--- config.mk ---
export PLATFORM = asap7
export DESIGN_NAME = ram_arbiter_2p
export DESIGN_NICKNAME = d
export VERILOG_FILES = /design/src/rtl/ram_arbiter_2p.sv
export SDC_FILE = /design/constraint.sdc
export NUM_CORES = 1
export LEC_CHECK = 0
export BUFFER_PORTS_ARGS = -buffer_cell BUFx2_ASAP7_75t_R
export CAP_MARGIN = 10
export CORE_MARGIN = 0.5
export CORE_UTILIZATION = 42
export CORNER = TC
export DETAILED_ROUTE_END_ITERATION = 7
export PLACE_DENSITY = 0.89
export RECOVER_POWER = 25
export SETUP_SLACK_MARGIN = 50.0
export SYNTH_ARGS = -nofsm -noshare
export SYNTH_HDL_FRONTEND = slang
export SYNTH_SLANG_ARGS = --single-unit
--- constraint.sdc ---
# times in ps, capacitances in fF
create_clock -name clk -period 260 [get_ports clk]
set_input_delay 65 -clock clk [delete_from_list [all_inputs] [get_ports clk]]
set_output_delay 65 -clock clk [all_outputs]
set_load 1 [all_outputs]
--- src/rtl/ram_arbiter_2p.sv ---
// Round-robin arbiter/sequencer sharing one single-port RAM between two requesters.
// Registers every RAM command and returns read data to the issuing port two cycles after acceptance.
module ram_arbiter_2p #(
    parameter int RAM_WIDTH = 22,
    parameter int RAM_DEPTH = 1024,
    parameter int ADDR_SIZE = 11
) (
    input  logic                 clk,
    input  logic                 rst_n,
    input  logic                 a_req,
    input  logic                 a_we,
    input  logic [ADDR_SIZE-1:0] a_addr,
    input  logic [RAM_WIDTH-1:0] a_wdata,
    output logic                 a_gnt,
    output logic                 a_rvalid,
    input  logic                 b_req,
    input  logic                 b_we,
    input  logic [ADDR_SIZE-1:0] b_addr,
    input  logic [RAM_WIDTH-1:0] b_wdata,
    output logic                 b_gnt,
    output logic                 b_rvalid,
    output logic [RAM_WIDTH-1:0] rdata,
    output logic                 rerr,
    output logic                 err_pulse,
    output logic                 ram_wr_enb,
    output logic                 ram_rd_enb,
    output logic [ADDR_SIZE-1:0] ram_addr,
    output logic [RAM_WIDTH-1:0] ram_data_in,
    input  logic [RAM_WIDTH-1:0] ram_data_out
);

    // Handshake: a port's command is transferred at the rising edge where req and gnt are both 1;
    // the requester holds we/addr/wdata stable from req rising until that edge.

    logic                 last_gnt_b;   // 1 = port B owned the most recent accepted transfer
    logic                 accept;
    logic                 sel_we;
    logic [ADDR_SIZE-1:0] sel_addr;
    logic [RAM_WIDTH-1:0] sel_wdata;
    logic [31:0]          sel_addr_ext;
    logic                 illegal;

    logic s1_valid, s1_port_b, s1_illegal;
    logic s2_valid, s2_port_b, s2_illegal;

    always_comb begin
        a_gnt = 1'b0;
        b_gnt = 1'b0;
        if (rst_n) begin
            if (a_req && (!b_req || last_gnt_b)) begin
                a_gnt = 1'b1;
            end else if (b_req) begin
                b_gnt = 1'b1;
            end
        end
    end

    always_comb begin
        accept       = a_gnt | b_gnt;
        sel_we       = b_gnt ? b_we    : a_we;
        sel_addr     = b_gnt ? b_addr  : a_addr;
        sel_wdata    = b_gnt ? b_wdata : a_wdata;
        sel_addr_ext = 32'(sel_addr);
        illegal      = (sel_addr_ext >= 32'(RAM_DEPTH));
    end

    always_ff @(posedge clk or negedge rst_n) begin
        if (!rst_n) begin
            last_gnt_b  <= 1'b1;
            ram_wr_enb  <= 1'b0;
            ram_rd_enb  <= 1'b0;
            err_pulse   <= 1'b0;
            ram_addr    <= '0;
            ram_data_in <= '0;
        end else begin
            ram_wr_enb <= accept & sel_we & ~illegal;
            ram_rd_enb <= accept & ~sel_we & ~illegal;
            err_pulse  <= accept & illegal;
            if (accept) begin
                last_gnt_b <= b_gnt;
            end
            // Illegal transfers never touch the RAM bus, so address/data keep their last values.
            if (accept && !illegal) begin
                ram_addr <= sel_addr;
            end
            if (accept && sel_we && !illegal) begin
                ram_data_in <= sel_wdata;
            end
        end
    end

    // Stage 1 lines up with the RAM command, stage 2 with the RAM output word.
    always_ff @(posedge clk or negedge rst_n) begin
        if (!rst_n) begin
            s1_valid   <= 1'b0;
            s1_port_b  <= 1'b0;
            s1_illegal <= 1'b0;
            s2_valid   <= 1'b0;
            s2_port_b  <= 1'b0;
            s2_illegal <= 1'b0;
        end else begin
            s1_valid   <= accept & ~sel_we;
            s1_port_b  <= b_gnt;
            s1_illegal <= illegal;
            s2_valid   <= s1_valid;
            s2_port_b  <= s1_port_b;
            s2_illegal <= s1_illegal;
        end
    end

    always_comb begin
        a_rvalid = s2_valid & ~s2_port_b;
        b_rvalid = s2_valid & s2_port_b;
        rerr     = s2_valid & s2_illegal;
        rdata    = (s2_valid && !s2_illegal) ? ram_data_out : '0;
    end

endmodule

--- asap7_excerpts/config.mk ---
# Some lines of asap7/config.mk
# A value set with ?= is a default, which the design's own settings replace.
export DONT_USE_CELLS          = *x1p*_ASAP7* *xp*_ASAP7*
export DONT_USE_CELLS          += SDF* ICG*
export PLACE_DENSITY ?= 0.60
export MIN_ROUTING_LAYER       ?= M2
export MIN_CLK_ROUTING_LAYER   ?= M4
export MAX_ROUTING_LAYER       ?= M7
--- asap7_excerpts/tech.lef ---
# Some lines of asap7/lef/asap7_tech_1x_201209.lef
LAYER M2
  TYPE ROUTING ;
  DIRECTION HORIZONTAL ;
  WIDTH 0.018 ;
  PITCH 0.045 0.036 ;
END M2
LAYER M3
  TYPE ROUTING ;
  DIRECTION VERTICAL ;
  PITCH 0.036 ;
  WIDTH 0.018 ;
END M3
LAYER M4
  TYPE ROUTING ;
  DIRECTION HORIZONTAL ;
  PITCH 0.048 ;
  WIDTH 0.024 ;
END M4
LAYER M5
  TYPE ROUTING ;
  DIRECTION VERTICAL ;
  PITCH 0.048 ;
  WIDTH 0.024 ;
END M5
LAYER M6
  TYPE ROUTING ;
  DIRECTION HORIZONTAL ;
  PITCH 0.064 ;
  WIDTH 0.032 ;
END M6
LAYER M7
  TYPE ROUTING ;
  DIRECTION VERTICAL ;
  PITCH 0.064 ;
  WIDTH 0.032 ;
  TYPE ROUTING ;
  DIRECTION VERTICAL ;
END M7
# Some lines of asap7/lef/asap7sc7p5t_28_R_1x_220121a.lef
SITE asap7sc7p5t
  CLASS CORE ;
  SIZE 0.054 BY 0.270 ;
END asap7sc7p5t
--- asap7_excerpts/setRC.tcl ---
# Some lines of asap7/setRC.tcl
# kohm/um and fF/um, for estimates until the routed wires are extracted.
set_layer_rc -layer M2 -resistance 4.62311E-02 -capacitance 1.84542E-01
set_layer_rc -layer M3 -resistance 3.63251E-02 -capacitance 1.53955E-01
set_layer_rc -layer M4 -resistance 2.03083E-02 -capacitance 1.89434E-01
set_layer_rc -layer M5 -resistance 1.93005E-02 -capacitance 1.71593E-01
set_layer_rc -layer M6 -resistance 1.18619E-02 -capacitance 1.76146E-01
set_layer_rc -layer M7 -resistance 1.25311E-02 -capacitance 1.47030E-01
set_wire_rc -signal -resistance 3.23151E-02 -capacitance 1.73323E-01
set_wire_rc -clock -resistance 5.13971E-02 -capacitance 1.44549E-01
--- asap7_excerpts/cells.lib ---
/* Parts of the Liberty data used for synthesis and timing (excerpt, values as in the source). It
   holds, for a selection of cell families, the type with the most total area after synthesis. It
   also covers part of the worst setup path after synthesis. Delay tables are given for some arcs of
   that path, cut to the rows and columns near its slews and loads. Where several tables fit an
   arc's edges, the slowest sets its delay; tables that set no delay on this path are left out. The
   other tables are samples, cut to their first index points. Units and nominal conditions, the same
   in each file, are given once. Other cells, attributes and tables are omitted. */
/* asap7/lib/NLDM/asap7sc7p5t_AO_RVT_TT_nldm_211120.lib.gz */
library (asap7sc7p5t_AO_RVT_TT_nldm_211120) {
  delay_model : table_lookup;
  capacitive_load_unit (1,ff);
  leakage_power_unit : "1pW";
  time_unit : "1ps";
  voltage_unit : "1V";
  nom_temperature : 25;
  nom_voltage : 0.7;
  operating_conditions (PVT_0P7V_25C) {
    process : 1;
    temperature : 25;
    voltage : 0.7;
  }
  lu_table_template (delay_template_7x7_x1) {
    variable_1 : input_net_transition;
    variable_2 : total_output_net_capacitance;
  }
  cell (AO32x1_ASAP7_75t_R) {
    area : 0.11664;
    pin (Y) {
      direction : output;
      function : "(A1 * A2 * A3) + (B1 * B2)";
      timing () {
        related_pin : "A3";
        timing_sense : positive_unate;
        timing_type : combinational;
        when : "(A1 * A2 * B1 * !B2)";
        cell_fall (delay_template_7x7_x1) {
          index_1 ("5, 10, 20");
          index_2 ("0.72, 1.44, 2.88");
          values ( \
            "29.8476, 33.2984, 38.9763", \
            "31.2542, 34.6926, 40.4249", \
            "33.9202, 37.3671, 43.119" \
          );
        }
      }
    }
    pin (A1) {
      direction : input;
      capacitance : 0.502399;
    }
    pin (A2) {
      direction : input;
      capacitance : 0.416872;
    }
    pin (A3) {
      direction : input;
      capacitance : 0.465327;
    }
    pin (B1) {
      direction : input;
      capacitance : 0.443051;
    }
    pin (B2) {
      direction : input;
      capacitance : 0.401133;
    }
  }
  cell (AOI21x1_ASAP7_75t_R) {
    area : 0.11664;
    leakage_power () {
      value : 126.959;
    }
    pin (Y) {
      direction : output;
      function : "(!A1 * !B) + (!A2 * !B)";
      timing () {
        related_pin : "B";
        timing_sense : negative_unate;
        timing_type : combinational;
        when : "(A1 * !A2)";
        cell_rise (delay_template_7x7_x1) {
          index_1 ("5, 10, 20");
          index_2 ("0.36, 0.72, 1.44");
          values ( \
            "8.80199, 10.2761, 13.1697", \
            "10.3047, 11.7541, 14.7002", \
            "13.0771, 14.8806, 17.9231" \
          );
        }
      }
    }
    pin (A1) {
      direction : input;
      capacitance : 1.11252;
    }
    pin (A2) {
      direction : input;
      capacitance : 0.963289;
    }
    pin (B) {
      direction : input;
      capacitance : 1.13437;
    }
  }
}
/* asap7/lib/NLDM/asap7sc7p5t_INVBUF_RVT_TT_nldm_220122.lib.gz */
library (asap7sc7p5t_INVBUF_RVT_TT_nldm_211120) {
  lu_table_template (delay_template_7x7_x1) {
    variable_1 : input_net_transition;
    variable_2 : total_output_net_capacitance;
  }
  cell (BUFx3_ASAP7_75t_R) {
    area : 0.08748;
    pin (Y) {
      direction : output;
      function : "A";
      timing () {
        related_pin : "A";
        timing_sense : positive_unate;
        timing_type : combinational;
        cell_fall (delay_template_7x7_x1) {
          index_1 ("10, 20");
          index_2 ("1.44, 2.88, 5.76");
          values ( \
            "18.3329, 20.5664, 24.3236", \
            "22.0225, 24.2364, 27.9728" \
          );
        }
      }
    }
    pin (A) {
      direction : input;
      capacitance : 0.62959;
    }
  }
}
/* asap7/lib/NLDM/asap7sc7p5t_OA_RVT_TT_nldm_211120.lib.gz */
library (asap7sc7p5t_OA_RVT_TT_nldm_211120) {
  lu_table_template (delay_template_7x7_x1) {
    variable_1 : input_net_transition;
    variable_2 : total_output_net_capacitance;
  }
  cell (OA211x2_ASAP7_75t_R) {
    area : 0.11664;
    pin (Y) {
      direction : output;
      function : "(A1 * B * C) + (A2 * B * C)";
      timing () {
        related_pin : "B";
        timing_sense : positive_unate;
        timing_type : combinational;
        when : "(A1 * A2 * C)";
        cell_fall (delay_template_7x7_x1) {
          index_1 ("5, 10, 20, 40");
          index_2 ("1.44, 2.88");
          values ( \
            "35.09, 39.0991", \
            "36.8354, 40.8781", \
            "40.1358, 44.159", \
            "47.7278, 51.6978" \
          );
        }
      }
    }
    pin (A1) {
      direction : input;
      capacitance : 0.488092;
    }
    pin (A2) {
      direction : input;
      capacitance : 0.516908;
    }
    pin (B) {
      direction : input;
      capacitance : 0.393812;
    }
    pin (C) {
      direction : input;
      capacitance : 0.404454;
    }
  }
  cell (OA21x2_ASAP7_75t_R) {
    area : 0.10206;
    pin (Y) {
      direction : output;
      function : "(A1 * B) + (A2 * B)";
      timing () {
        related_pin : "A2";
        timing_sense : positive_unate;
        timing_type : combinational;
        cell_fall (delay_template_7x7_x1) {
          index_1 ("40, 80, 160");
          index_2 ("1.44, 2.88, 5.76");
          values ( \
            "34.282, 37.7652, 43.53", \
            "42.9291, 46.6267, 52.5942", \
            "55.0393, 59.0121, 65.3016" \
          );
        }
      }
    }
    pin (A1) {
      direction : input;
      capacitance : 0.554684;
    }
    pin (A2) {
      direction : input;
      capacitance : 0.584891;
    }
    pin (B) {
      direction : input;
      capacitance : 0.572654;
    }
  }
}
/* asap7/lib/NLDM/asap7sc7p5t_SEQ_RVT_TT_nldm_220123.lib */
library (asap7sc7p5t_SEQ_RVT_TT_nldm_220123) {
  lu_table_template (delay_template_7x7) {
    variable_1 : input_net_transition;
    variable_2 : total_output_net_capacitance;
  }
  power_lut_template (passive_power_template_7x1) {
    variable_1 : input_transition_time;
  }
  cell (DFFASRHQNx1_ASAP7_75t_R) {
    area : 0.37908;
    leakage_power () {
      value : 288.555;
    }
    pin (QN) {
      direction : output;
      function : "IQN";
      timing () {
        related_pin : "CLK";
        timing_sense : non_unate;
        timing_type : rising_edge;
        cell_fall (delay_template_7x7) {
          index_1 ("5, 10");
          index_2 ("1.44, 2.88, 5.76");
          values ( \
            "58.133, 67.2161, 80.6453", \
            "59.8579, 68.9454, 82.3745" \
          );
        }
      }
    }
    pin (CLK) {
      direction : input;
      capacitance : 0.462899;
      internal_power () {
        when : "(!D * !RESETN * !SETN * !QN)";
        rise_power (passive_power_template_7x1) {
          index_1 ("5, 10");
          values ( \
            "0.267014, 0.264108" \
          );
        }
      }
    }
    pin (D) {
      direction : input;
      capacitance : 0.561679;
    }
    pin (RESETN) {
      direction : input;
      capacitance : 0.73979;
    }
    pin (SETN) {
      direction : input;
      capacitance : 1.07945;
    }
    ff (IQN,IQNN) {
      clear : "!SETN";
      clocked_on : "CLK";
      next_state : "!D";
      preset : "!RESETN";
    }
  }
}
/* asap7/lib/NLDM/asap7sc7p5t_SIMPLE_RVT_TT_nldm_211120.lib.gz */
library (asap7sc7p5t_SIMPLE_RVT_TT_nldm_211120) {
  power_lut_template (power_template_7x7_x1) {
    variable_1 : input_transition_time;
    variable_2 : total_output_net_capacitance;
  }
  cell (NAND2x1_ASAP7_75t_R) {
    area : 0.08748;
    leakage_power () {
      value : 91.2355;
    }
    pin (Y) {
      direction : output;
      function : "(!A) + (!B)";
      internal_power () {
        related_pin : "B";
        rise_power (power_template_7x7_x1) {
          index_1 ("5, 10");
          index_2 ("0.72, 1.44, 2.88");
          values ( \
            "0.193895, 0.201608, 0.207855", \
            "0.186267, 0.19231, 0.1993" \
          );
        }
      }
    }
    pin (A) {
      direction : input;
      capacitance : 0.990183;
    }
    pin (B) {
      direction : input;
      capacitance : 0.990331;
    }
  }
}
## Cells and area after synthesis, for the excerpt's cell types

Cells by type:

| cell type | number | area (sq um) |
|---|---|---|
| DFFASRHQNx1 | 43 | 16.300 |
| NAND2x1 | 55 | 4.811 |
| AOI21x1 | 35 | 4.082 |
| OA211x2 | 11 | 1.283 |
| BUFx3 | 9 | 0.787 |
| AO32x1 | 1 | 0.117 |
| OA21x2 | 1 | 0.102 |
| types not in the excerpt (14) | 135 | 9.769 |
| total | 290 | 37.252 |

## Cell delays on the worst setup path before layout

Ideal clock, no wire load.

- Kind: reg2reg
- Launch clock arrival: 0.0 ps

Arc by arc:

| cell type | timing arc | edges | slew at the input (ps) | fanout | load (fF) | arc delay (ps) | output arrival (ps) |
|---|---|---|---|---|---|---|---|
| DFFASRHQNx1 | CLK->QN | rise->fall | 0.0 | 5 | 3.80 | 69.8 | 69.8 |
| OA21x2 | A2->Y | fall->fall | 44.0 | 4 | 1.82 | 36.1 | 105.8 |
| AO32x1 | A3->Y | fall->fall | 13.5 | 1 | 0.63 | 31.7 | 137.6 |
| BUFx3 | A->Y | fall->fall | 11.3 | 7 | 4.71 | 23.4 | 161.0 |
| BUFx3 | A->Y | fall->fall | 15.2 | 10 | 4.50 | 24.6 | 185.6 |
| OA211x2 | B->Y | fall->fall | 14.8 | 1 | 1.13 | 37.6 | 223.2 |
| AOI21x1 | B->Y | fall->rise | 14.5 | 1 | 0.56 | 12.5 | 235.6 |

- Data arrival time: 235.6 ps
- Required time: 234.2 ps
- Setup slack: -1.4 ps

==> results.txt <==
----------------------------------------------------
[Worst setup path]
  Cell Chain, Critical Path ... BUFx6f -> INVx5 -> AND3x1 -> BUFx3
  Worst reg2reg setup slack ... -14 ps
  Capture instance of the worst register-to-register path ... ram_addr[2]
  Crit path max fanout ... 6
  Arrival time at the worst endpoint ... 215 ps
  Crit path capture type ... output pin
  Type of the worst setup path ... reg2out
  Launching point of the worst reg2reg path ... last_gnt_b
  Largest stage delay on the critical path ... 72 ps
  Crit-path slowest cell ... DFFASRHQNx1_ASAP7_75t_R
  Reg2reg path depth ... 6
  Crit path required time ... 195 ps
  Critical path launch point type ... register

[Pwr]
  Tot Pwr ... 0.727 mW
  Total internal power ... 0.492 mW
  Max IR drop VDD ... 3.28 mV
  Sw frac ... 32.3%
  Switching power ... 0.235 mW
  Share of total power in sequential cells ... 36.5%
  Clock Power Share ... 14.5%
  Combinational Power Share ... 48.9%
  Static Leakage ... 54.4 nW
  P per Cell Area ... 11800 nW/um2

[Placed design]
  Placement Cell Area ... 53.3 um2
  Setup slack at placement ... -10.9 ps
  Port Buffers ... 156
  Half-perimeter wire length after detailed placement ... 700 um
  Gp weighted congestion ... 0.551

[Logic synthesis]
  Post-synthesis share of cell area spent on and, or, nand and nor gates ... 27.7%
  Post-synthesis instance total ... 290
  Combinational family with the most area after synthesis ... simple AND/OR/NAND/NOR gates
  Yosys synthesis warning count ... 1
  Post-synthesis sequential element count ... 43
  Adder-cell area share of the yosys netlist ... 0%
  Fraction of the mapped netlist area in compound gates ... 16.4%
  Mean cell area of the mapped netlist ... 0.128 um2
  Sequential cell area fraction in the yosys report ... 43.8%
  Number of distinct standard cells referenced by the synthesized netlist ... 21
  Summed instance area of the synthesized netlist ... 37.3 um2
  Xor/xnor share of the synthesized area ... 0%

[Status]
  Run status ... complete, but fails checks
  Violations in the final reports ... setup timing

[Layout]
  # diodes ... 0
  Regs by FF count ... ram_data_in (22), ram_addr (11)
  Core Util, Final ... 72.1%
  Synth-to-Final Area Change ... 66.0%
  # nets final ... 652
  Fillers ... 459
  Share of cells above drive strength 1 ... 49.2%
  Post-Layout Inst Area ... 61.8 um2
  Number of flip-flops under the largest register name ... 22
  Top reg by flops ... ram_data_in

[GRT]
  Via count of the first global-routing pass ... 3668
  Global-route wire length before repair ... 1.64 mm
  Pin count of the biggest net entering global routing ... 32
  Gr ovfl total ... 0
  Global-route usage over all layers ... 11.4%

[Clocking]
  Worst-Skew Late Latency ... 54 ps
  Clock tree from TritonCTS ... built
  Clock transition at the registers of the reported paths ... 41 ps
  Clock sinks ... 43
  Depth of the CTS H-tree ... 2
  CTS Buffer Depth ... 2
  Clock root cell ... BUFx2_ASAP7_75t_R
  Number of buffers inserted during clock tree synthesis ... 5

[Timing]
  Relative slew slack ... 67.8%
  Slew Limit Fails ... 0
  Hold Vio Cnt, Final ... 0
  Final Critical Period ... 280 ps
  Worst-margin pin slew ... 103 ps
  Clock tree skew after final layout ... 4.96 ps
  Period utilization ... 108%
  Setup violators final ... 61
  Unrepaired setup endpoints after global routing ... true
  FMAX ... 3.58 GHz
  Final worst setup slack ... -19.6 ps

[Floorplan]
  Die ar. ... 109 um2
  Height of the die ... 10.4 um
  Std-Cell Core Area ... 85.8 um2
  Initial standard-cell utilization of the core ... 43.4%
  Die W ... 10.4 um
  Number of rows created at floorplan ... 34
  I/O pins ... 157

[Drt]
  Drc violations ... 0
  Total number of vias ... 3660
  Antenna-violating nets left ... 0
  DRC marker count from the first detailed-route iteration ... 48
  Final routed wire length divided by cell count ... 1.62 um
  Drt via density ... 5.84
  Number of search-and-repair iterations in the first detailed-routing pass ... 3
  Total wire length after detailed routing ... 1.01 mm

[Worst hold path]
  Critical hold path startpoint ... a_addr[10]
  End point of the most critical hold path ... s1_illegal
  Worst Hold Class ... in2reg
  Hold depth ... 2

[Run]
  Number of max-cap violations ... 0

----------------------------------------------------
layout by cell type (no fill, tap or decap), types with 4 or more instances in the layout:
cell and count:
BUFx6f_ASAP7_75t_R 24, OA211x2_ASAP7_75t_R 11, BUFx2_ASAP7_75t_R 107, BUFx3_ASAP7_75t_R 108
DFFASRHQNx1_ASAP7_75t_R 43, TIEHIx1_ASAP7_75t_R 43, AND4x1_ASAP7_75t_R 22, AOI21x1_ASAP7_75t_R 35
INVx1_ASAP7_75t_R 57, AND2x4_ASAP7_75t_R 4, NAND2x1_ASAP7_75t_R 55, AND3x1_ASAP7_75t_R 24
power by group through the flow:
stage	sequential, mW	clock [mW]	combinational [mW]
after floorplan	0.277	0	0.122
after global placement	0.281	0	0.215
after detailed placement	0.281	0	0.219
after CTS	0.265	0.105	0.327
after global routing	0.268	0.110	0.372
final	0.265	0.106	0.356
routing by layer:
| metal | wire length [um] | global-route usage, % | part of all wire, % |
|---|---|---|---|
| M2 | 322 | 23.4 | 32 |
| M4 | 133 | 4.26 | 13 |
| M6 | 0 | 0 | 0 |
| M3 | 516 | 24.7 | 51 |
| M5 | 41 | 3.03 | 4.0 |
| M7 | 0 | 0 | 0 |
worst max-delay path, delay by kind of cell, from the launching register on:
family / cells / cell delay [ps]
buffers and inverters: 3 / 60
flip-flops: 1 / 72
AND/OR/NAND/NOR: 1 / 26
kinds of logic (layout without fill, tap and decap cells):
| logic type | after synthesis | count (layout) |
|---|---|---|
| compound gates | 53 | 53 |
| buf+inv | 80 | 307 |
| flops | 43 | 43 |
| other cells | 1 | 43 |
| simple gates | 113 | 113 |
how the worst max path moves through the flow:
stage | cells past startpoint | from | end
floorplan | 6 | last_gnt_b | ram_addr[3]
global placement | 7 | a_req | ram_addr[6]
finish | 4 | s2_valid | rdata[4]
detailed placement | 7 | a_req | ram_addr[9]
global route | 4 | s2_valid | rdata[4]
CTS | 3 | s2_valid | rdata[1]
synth_stat cells:
master | n | area, um2
TIEHIx1_ASAP7_75t_R | 1 | 0.0437
INVx3_ASAP7_75t_R | 1 | 0.0729
NAND2x1_ASAP7_75t_R | 55 | 4.81
AND2x2_ASAP7_75t_R | 6 | 0.525
AO21x1_ASAP7_75t_R | 2 | 0.175
DFFASRHQNx1_ASAP7_75t_R | 43 | 16.3
BUFx6f_ASAP7_75t_R | 2 | 0.292
BUFx2_ASAP7_75t_R | 9 | 0.656
INVx1_ASAP7_75t_R | 58 | 2.54
AND4x1_ASAP7_75t_R | 22 | 2.25
OA21x2_ASAP7_75t_R | 1 | 0.102
AOI21x1_ASAP7_75t_R | 35 | 4.08
AND3x1_ASAP7_75t_R | 24 | 2.10
AO32x1_ASAP7_75t_R | 1 | 0.117
BUFx3_ASAP7_75t_R | 9 | 0.787
AO21x2_ASAP7_75t_R | 1 | 0.102
OA211x2_ASAP7_75t_R | 11 | 1.28
BUFx4f_ASAP7_75t_R | 1 | 0.117
NAND2x2_ASAP7_75t_R | 2 | 0.292
AO22x1_ASAP7_75t_R | 2 | 0.262
NOR2x1_ASAP7_75t_R | 4 | 0.350
stage by stage:
| step | cells | TNS (ps) | hold WS (ps) |
|---|---|---|---|
| final | 627 | -836 | 33.7 |
| after global routing | 627 | -1232 | 30.5 |
| after CTS | 614 | -621 | 32.6 |
| after detailed placement | 556 | -212 | 47.3 |
| after global placement | 556 | -125 | 46.9 |
| after floorplan | 332 | 0 | 38.3 |
timing repair:
item                       in CTS  in global routing
hold buffers                    0                  0
gates resized for setup        87                 17
gates cloned                   10                  1
pin swaps                      14                 18
setup buffers                  40                 12
setup endpoints to repair      99                101
layout make-up:
type	instances	area [um2]	share of cell area, %
timing repair buffer	237	21.2	34.3
clock buffer	7	0.642	1.04
clock inverter	1	0.0875	0.141
tie	43	1.88	3.04
tap	68	1.98	3.21
inverter	59	2.73	4.41
sequential	43	16.3	26.4
multi-input combinational	166	16.8	27.1
timing repair inverter	3	0.233	0.377
Power figures use the tool's default switching activity.
